**config.mk**
```make
export PLATFORM = asap7
export DESIGN_NAME = freq_counter_mc
export DESIGN_NICKNAME = d
export VERILOG_FILES = /design/src/rtl/freq_counter_pkg.sv /design/src/rtl/freq_counter_mc_chan.sv /design/src/rtl/freq_counter_mc.sv
export SDC_FILE = /design/constraint.sdc
export NUM_CORES = 2
export LEC_CHECK = 0
export BUFFER_PORTS_ARGS = -buffer_cell BUFx3_ASAP7_75t_R
export CORE_MARGIN = 0.75
export CORE_UTILIZATION = 53
export CORNER = BC
export DETAILED_ROUTE_END_ITERATION = 8
export PLACE_DENSITY = 0.72
export SYNTH_ARGS = -nofsm -noshare
export SYNTH_HDL_FRONTEND = slang
export SYNTH_SLANG_ARGS = --single-unit
```
**constraint.sdc**
```tcl
# times in ps, capacitances in fF
create_clock -name ref_clk -period 910 [get_ports ref_clk]
set_input_delay 91 -clock ref_clk [delete_from_list [all_inputs] [get_ports ref_clk]]
set_output_delay 91 -clock ref_clk [all_outputs]
set_load 5 [all_outputs]
```
**src/rtl/freq_counter_pkg.sv**
```systemverilog
// freq_counter_pkg: shared state type, widths and helpers for the frequency counter
package freq_counter_pkg;
   typedef enum logic {IDLE = 1'b0, GATE = 1'b1} state_t;
   localparam int FREQ_W = 32;
   localparam int MAX_PROD_W = 128;
   function automatic int prod_w(input int cnt_w, input int ref_hz);
      return cnt_w + $clog2(ref_hz + 1);
   endfunction
   function automatic logic [FREQ_W-1:0] sat_freq(input logic [MAX_PROD_W-1:0] v);
      return (|v[MAX_PROD_W-1:FREQ_W]) ? {FREQ_W{1'b1}} : v[FREQ_W-1:0];
   endfunction
endpackage

```
**src/rtl/freq_counter_mc_chan.sv**
```systemverilog
// freq_chan: one measured input (synchroniser, rising-edge detector, saturating edge counter, sticky overflow, snapshot)
//   ref_clk, rst_ : clock, async active-low reset
//   targ          : asynchronous target input
//   arm           : enables edge detection once the synchroniser has flushed after reset
//   count_en      : count edges (gate window active)
//   snap          : copy count and overflow (including this cycle's edge) into the snapshot
//   clr           : clear live count and overflow
//   snap_cnt/ovf  : snapshot outputs
module freq_chan #(
   parameter int CNT_W = 32,
   parameter int SYNC_STAGES = 2
) (
   input  logic             ref_clk,
   input  logic             rst_,
   input  logic             targ,
   input  logic             arm,
   input  logic             count_en,
   input  logic             snap,
   input  logic             clr,
   output logic [CNT_W-1:0] snap_cnt,
   output logic             snap_ovf
);
   logic [SYNC_STAGES-1:0] sync_q, sync_d;
   logic prev_q, prev_d;
   logic [CNT_W-1:0] cnt_q, cnt_d, snap_q, snap_d, next_cnt;
   logic ovf_q, ovf_d, snap_ovf_q, snap_ovf_d, next_ovf, rise, at_max;
   always_comb begin
      sync_d = {sync_q[SYNC_STAGES-2:0], targ};
      prev_d = sync_q[SYNC_STAGES-1];
      rise = arm & sync_q[SYNC_STAGES-1] & ~prev_q;
      at_max = &cnt_q;
      // an edge arriving at full scale is dropped and flagged instead of wrapping
      next_cnt = (count_en & rise & ~at_max) ? cnt_q + CNT_W'(1) : cnt_q;
      next_ovf = ovf_q | (count_en & rise & at_max);
      cnt_d = clr ? '0 : next_cnt;
      ovf_d = clr ? 1'b0 : next_ovf;
      snap_d = snap ? next_cnt : snap_q;
      snap_ovf_d = snap ? next_ovf : snap_ovf_q;
   end
   always_ff @(posedge ref_clk or negedge rst_) begin
      if (!rst_) begin
         sync_q <= '0;
         prev_q <= 1'b0;
         cnt_q <= '0;
         ovf_q <= 1'b0;
         snap_q <= '0;
         snap_ovf_q <= 1'b0;
      end else begin
         sync_q <= sync_d;
         prev_q <= prev_d;
         cnt_q <= cnt_d;
         ovf_q <= ovf_d;
         snap_q <= snap_d;
         snap_ovf_q <= snap_ovf_d;
      end
   end
   assign snap_cnt = snap_q;
   assign snap_ovf = snap_ovf_q;
endmodule

```
**src/rtl/freq_counter_mc.sv**
```systemverilog
// freq_counter_mc: multi-channel gated edge counter with conversion to hertz
//   ref_clk, rst_ : sole clock, async active-low reset
//   en, mode      : enable (low aborts a window); 0 continuous, 1 single-shot
//   start         : single-shot trigger, honoured in IDLE only
//   targ_in       : asynchronous target inputs, one per channel
//   freq          : per-channel result in Hz, channel i at [32i+31:32i]
//   freq_valid    : sticky, set by the first result
//   done          : one-cycle pulse when freq updates
//   busy          : gate window active
//   ovf           : per-channel counter saturation in the last window
module freq_counter_mc import freq_counter_pkg::*; #(
   parameter int CHANNELS = 4,
   parameter int CNT_W = 32,
   parameter int REF_HZ = 10_000_000,
   parameter int GATE_LOG2 = 16,
   parameter int SYNC_STAGES = 2
) (
   input  logic                       ref_clk,
   input  logic                       rst_,
   input  logic                       en,
   input  logic                       mode,
   input  logic                       start,
   input  logic [CHANNELS-1:0]        targ_in,
   output logic [FREQ_W*CHANNELS-1:0] freq,
   output logic                       freq_valid,
   output logic                       done,
   output logic                       busy,
   output logic [CHANNELS-1:0]        ovf
);
   localparam int PROD_W = prod_w(CNT_W, REF_HZ);
   localparam int ARM_W = $clog2(SYNC_STAGES + 2);
   state_t state_q, state_d;
   logic [GATE_LOG2-1:0] gate_q, gate_d;
   logic [ARM_W-1:0] arm_q, arm_d;
   logic conv_q, conv_d, done_q, done_d, valid_q, valid_d;
   logic [FREQ_W*CHANNELS-1:0] freq_q, freq_d;
   logic [CHANNELS-1:0] ovf_q, ovf_d, snap_ovf;
   logic [CNT_W*CHANNELS-1:0] snap_cnt;
   logic arm, in_gate, terminal, abort;
   function automatic logic [FREQ_W-1:0] to_hz(input logic [CNT_W-1:0] c);
      logic [PROD_W-1:0] p;
      p = PROD_W'(c) * PROD_W'(REF_HZ);
      return sat_freq(MAX_PROD_W'(p >> GATE_LOG2));
   endfunction
   // edges stay masked until the synchroniser and previous-level flop hold post-reset data
   assign arm = (arm_q == ARM_W'(SYNC_STAGES + 1));
   assign in_gate = (state_q == GATE);
   assign terminal = in_gate & en & (&gate_q);
   assign abort = in_gate & ~en;
   always_comb begin
      state_d = in_gate ? ((abort || (terminal && mode)) ? IDLE : GATE)
                        : ((en && (!mode || start)) ? GATE : IDLE);
      gate_d = (in_gate & en) ? gate_q + GATE_LOG2'(1) : '0;
      arm_d = arm ? arm_q : arm_q + ARM_W'(1);
      conv_d = terminal;
      done_d = conv_q;
      valid_d = valid_q | conv_q;
      ovf_d = conv_q ? snap_ovf : ovf_q;
      freq_d = freq_q;
      for (int i = 0; i < CHANNELS; i++)
         if (conv_q) freq_d[FREQ_W*i +: FREQ_W] = to_hz(snap_cnt[CNT_W*i +: CNT_W]);
   end
   always_ff @(posedge ref_clk or negedge rst_) begin
      if (!rst_) begin
         state_q <= IDLE;
         gate_q <= '0;
         arm_q <= '0;
         conv_q <= 1'b0;
         done_q <= 1'b0;
         valid_q <= 1'b0;
         freq_q <= '0;
         ovf_q <= '0;
      end else begin
         state_q <= state_d;
         gate_q <= gate_d;
         arm_q <= arm_d;
         conv_q <= conv_d;
         done_q <= done_d;
         valid_q <= valid_d;
         freq_q <= freq_d;
         ovf_q <= ovf_d;
      end
   end
   genvar c;
   for (c = 0; c < CHANNELS; c++) begin : g_chan
      freq_chan #(.CNT_W(CNT_W), .SYNC_STAGES(SYNC_STAGES)) u_chan (
         .ref_clk  (ref_clk),
         .rst_     (rst_),
         .targ     (targ_in[c]),
         .arm      (arm),
         .count_en (in_gate),
         .snap     (terminal),
         .clr      (terminal | abort),
         .snap_cnt (snap_cnt[CNT_W*c +: CNT_W]),
         .snap_ovf (snap_ovf[c])
      );
   end
   assign freq = freq_q;
   assign freq_valid = valid_q;
   assign done = done_q;
   assign busy = in_gate;
   assign ovf = ovf_q;
endmodule

```
==> out/results.ini <==
[worst_setup_path]
crit_path_start_kind = flop
crit_top_cell = AO21x1
crit_chain = INVx1 > OR3x1 > AO21x1 > FAx1 > FAx1 > INVx1 > FAx1 > OA22x2 > AO21x1 > MAJx2 > MAJx2 > INVx1 > AO21x1 > AO21x1 > AO211x2 > AO21x1 > AO21x1 > XOR2x2 > OR5x1 > OR4x1 > OA22x2
worstPathArrival_ps = 854
crit_cells = 21
critPathBufInv = 3
end_kind = flop
slowest_delay_ps = 102
worst-r2r-cell-count = 21
crit_slowest_cell = DFFASRHQNx1
cp_top_family = compound AO/OA/AOI/OAI gates
cp.required_ps = 981
r2r_slack_ps = 127
critical_path_class = reg -> reg
r2r-end = freq[39]
critPathMaxFanout = 32
startpoint = g_chan[1].u_chan.snap_cnt[5]
r2r-start = g_chan[1].u_chan.snap_cnt[5]

[synth]
synth_seq_cells = 430
synthXorXnorAreaFrac_pct = 21.53
synthAdderAreaFrac_pct = 18.41
synth_top_area_share_pct = 19.34
yosys_warnings = 1
yosysTopAreaCell = DFFASRHQNx1
synth_compound_area_share_pct = 11.67
synthTopCellsByArea = DFFASRHQNx1 (19%), FAx1 (16%), XNOR2x2 (14%)
avgSynthCellArea_um2 = 0.1280
syn_inst = 6583
yosysUniqueCellTypes = 47
synth_area_um2 = 842.6
synthSimpleGateAreaFrac_pct = 20.81
seq_area_frac_synth_pct = 19.34
synth_comb_area_leader = XOR/XNOR gates

[timing]
hold_viol = 0
skew_ps = 8.725
min_period_ps = 783.1
final-max-slew-violation-count = 0
setup_viol = 0
tns_ps = 0
rsz0062_at_grt = no
max_slew_margin_pct = 9.302
fmax_mhz = 1277
worst_pin_slew_ps = 290.2
period_share_pct = 86.05

[pwr]
switchingPower_uw = 332.7
p_clk_share_pct = 54.4
comb_power_share_pct = 5.0
cellPowerDensity_nw_per_um2 = 1212
pwr-share-seq_pct = 40.6
irDropWorstVdd_mv = 1.974
leakagePower_uw = 0.6255
swShare_pct = 31.31
total_power_uw = 1063
internal_power_uw = 729.3

[cells_and_area]
multiInputGateArea_um2 = 610.3
layout-drive-gt1-share_pct = 38.52
regArea_um2 = 163.0
area_growth_pct = 4.092
fin_cells = 7300
fin_area_um2 = 877.1
finalNetCount = 7575
diodes = 0
n_fill_cell = 8245

[run]
cap_viol_max_count = 0

[clocking]
clock-sinks = 430
tritoncts = done
ctsResizeCount = 0
cts_htree_levels = 1
cts_setup_buffers = 0
cts.path.max_buffers = 3
cts_root_buf = BUFx8
clkTransAtPathRegs_ps = 13
insertion_delay_ps = 80
cts_buffers = 27
ctsHoldBuffers = 4

[global_route]
grt_util_all_layers_pct = 11.40
overflow = 0
grt_first_pass_wirelength_um = 26140
grt_max_degree = 120
grt_pass1_vias = 51350

[floorplanning]
die_width_um = 41.37
fp.dieArea_um2 = 1712
start_util_pct = 53.27
die_h_um = 41.37
core_area_um2 = 1582
num_rows = 147
ioPinCount = 144

[detailed_routing]
wire_per_inst_um = 2.208
viasPerCell = 7.420
ant_nets = 0
drt_iter0_markers = 1247
drc = 0
vias = 54170
drt-total-wl_um = 16120
firstDrtPassIters = 5

[outcome]
status = finished, final reports clean

[placement]
place_congestion = 0.5940
place_inst = 7249
hpwl_um = 12750
portBuffers = 143
placed_area_um2 = 864.8

[hold_path]
hold_class = in -> async

==> how the worst max path moves through the flow <==
| stage | endpoint | slack [ps] |
|---|---|---|
| after floorplan | freq[100] | 223 |
| after global placement | freq[63] | 147 |
| after detailed placement | freq[97] | 142 |
| after CTS | freq[34] | 134 |
| after global routing | freq[39] | 99 |
| final | freq[39] | 127 |
==> power by group through the flow <==
stage               clock (µW)  combinational (µW)  sequential (µW)
floorplan                    0                34.3              442
global placement             0                52.0              442
detailed placement           0                52.3              443
CTS                        589                52.7              432
global route               612                57.3              431
finish                     578                52.9              431
==> cell usage after synthesis, drive strengths merged <==
master	n
AND2	379
AND3	204
AND4	21
AND5	8
AO21	313
AO211	5
AO22	14
AO221	16
AO222	1
AO31	4
AO32	12
AOI21	34
AOI211	6
AOI22	32
AOI221	2
BUF	298
DFFASRHQN	430
FA	652
INV	1074
MAJ	168
NAND2	195
NAND3	14
NOR2	333
NOR3	12
OA21	193
OA211	43
OA22	104
OA221	1
OA222	1
OA31	18
OA33	3
OAI21	68
OAI22	3
OR2	395
OR3	301
OR4	76
OR5	18
TIEHI	1
XNOR2	717
XOR2	414
==> registers in the layout (all words and copies together), names as in the netlist <==
| name | flops |
|---|---|
| freq | 128 |
| g_chan.u_chan.snap_ovf | 4 |
| conv_q | 1 |
| busy | 1 |
| g_chan.u_chan.ovf_q | 4 |
| gate_q | 16 |
| g_chan.u_chan.sync_q | 8 |
| arm_q | 2 |
| g_chan.u_chan.prev_q | 4 |
| done | 1 |
| ovf | 4 |
| freq_valid | 1 |
| g_chan.u_chan.snap_cnt | 128 |
| g_chan.u_chan.cnt_q | 128 |
==> layer usage <==
layer	track usage [%]	part of all wire, %	vias to the layer above	routed length (µm)
M7	0	0	-	0
M6	0	0	0	0
M5	0.8499	1.0	3	164
M4	1.130	7.9	174	1280
M3	25.44	54	2714	8750
M2	27.60	37	31800	5921
M1	-	-	19480	-
==> cells in the final DEF (no fill, tap or decap), drive strengths merged, types with 16 or more instances in the layout <==
cell / count
AND2: 379
AND3: 204
AND4: 21
AO21: 313
AO221: 16
AOI21: 34
AOI22: 32
BUF: 205
DFFASRHQN: 430
FA: 652
INV: 1080
MAJ: 168
NAND2: 195
NOR2: 333
OA21: 193
OA211: 43
OA22: 104
OA31: 18
OAI21: 68
OR2: 395
OR3: 301
OR4: 76
OR5: 18
TIEHI: 430
XNOR2: 717
XOR2: 414
==> cell type report <==
type | count | share of cell area, %
multi-input cells | 4780 | 69.58
flip-flops and latches | 430 | 18.58
inverters | 1074 | 5.367
tie cells | 430 | 2.144
repair buffers | 171 | 1.732
well taps | 368 | 1.223
clock buffers | 34 | 1.031
clock inverters | 13 | 0.3374
==> stage by stage <==
step / util (%) / hold slack (ps) / setup slack, ps
after floorplan: - / 30.83 / 222.7
after global placement: 54.68 / 31.45 / 147.0
after detailed placement: 54.68 / 31.41 / 142.0
after CTS: 55.45 / 4.520 / 134.2
after global routing: 55.45 / 8.197 / 99.42
final: 55.45 / 12.25 / 127.0
==> kinds of logic (layout without fill, tap and decap cells) <==
kind of cell	Yosys count	after routing
other	1	430
xor gates and xnor gates	1131	1131
AOI/OAI and AO/OA	873	873
and+or+nand+nor	1956	1956
adders and majority gates	820	820
buffers and inverters	1372	1292
DFF	430	430
Power figures use the tool's default switching activity.
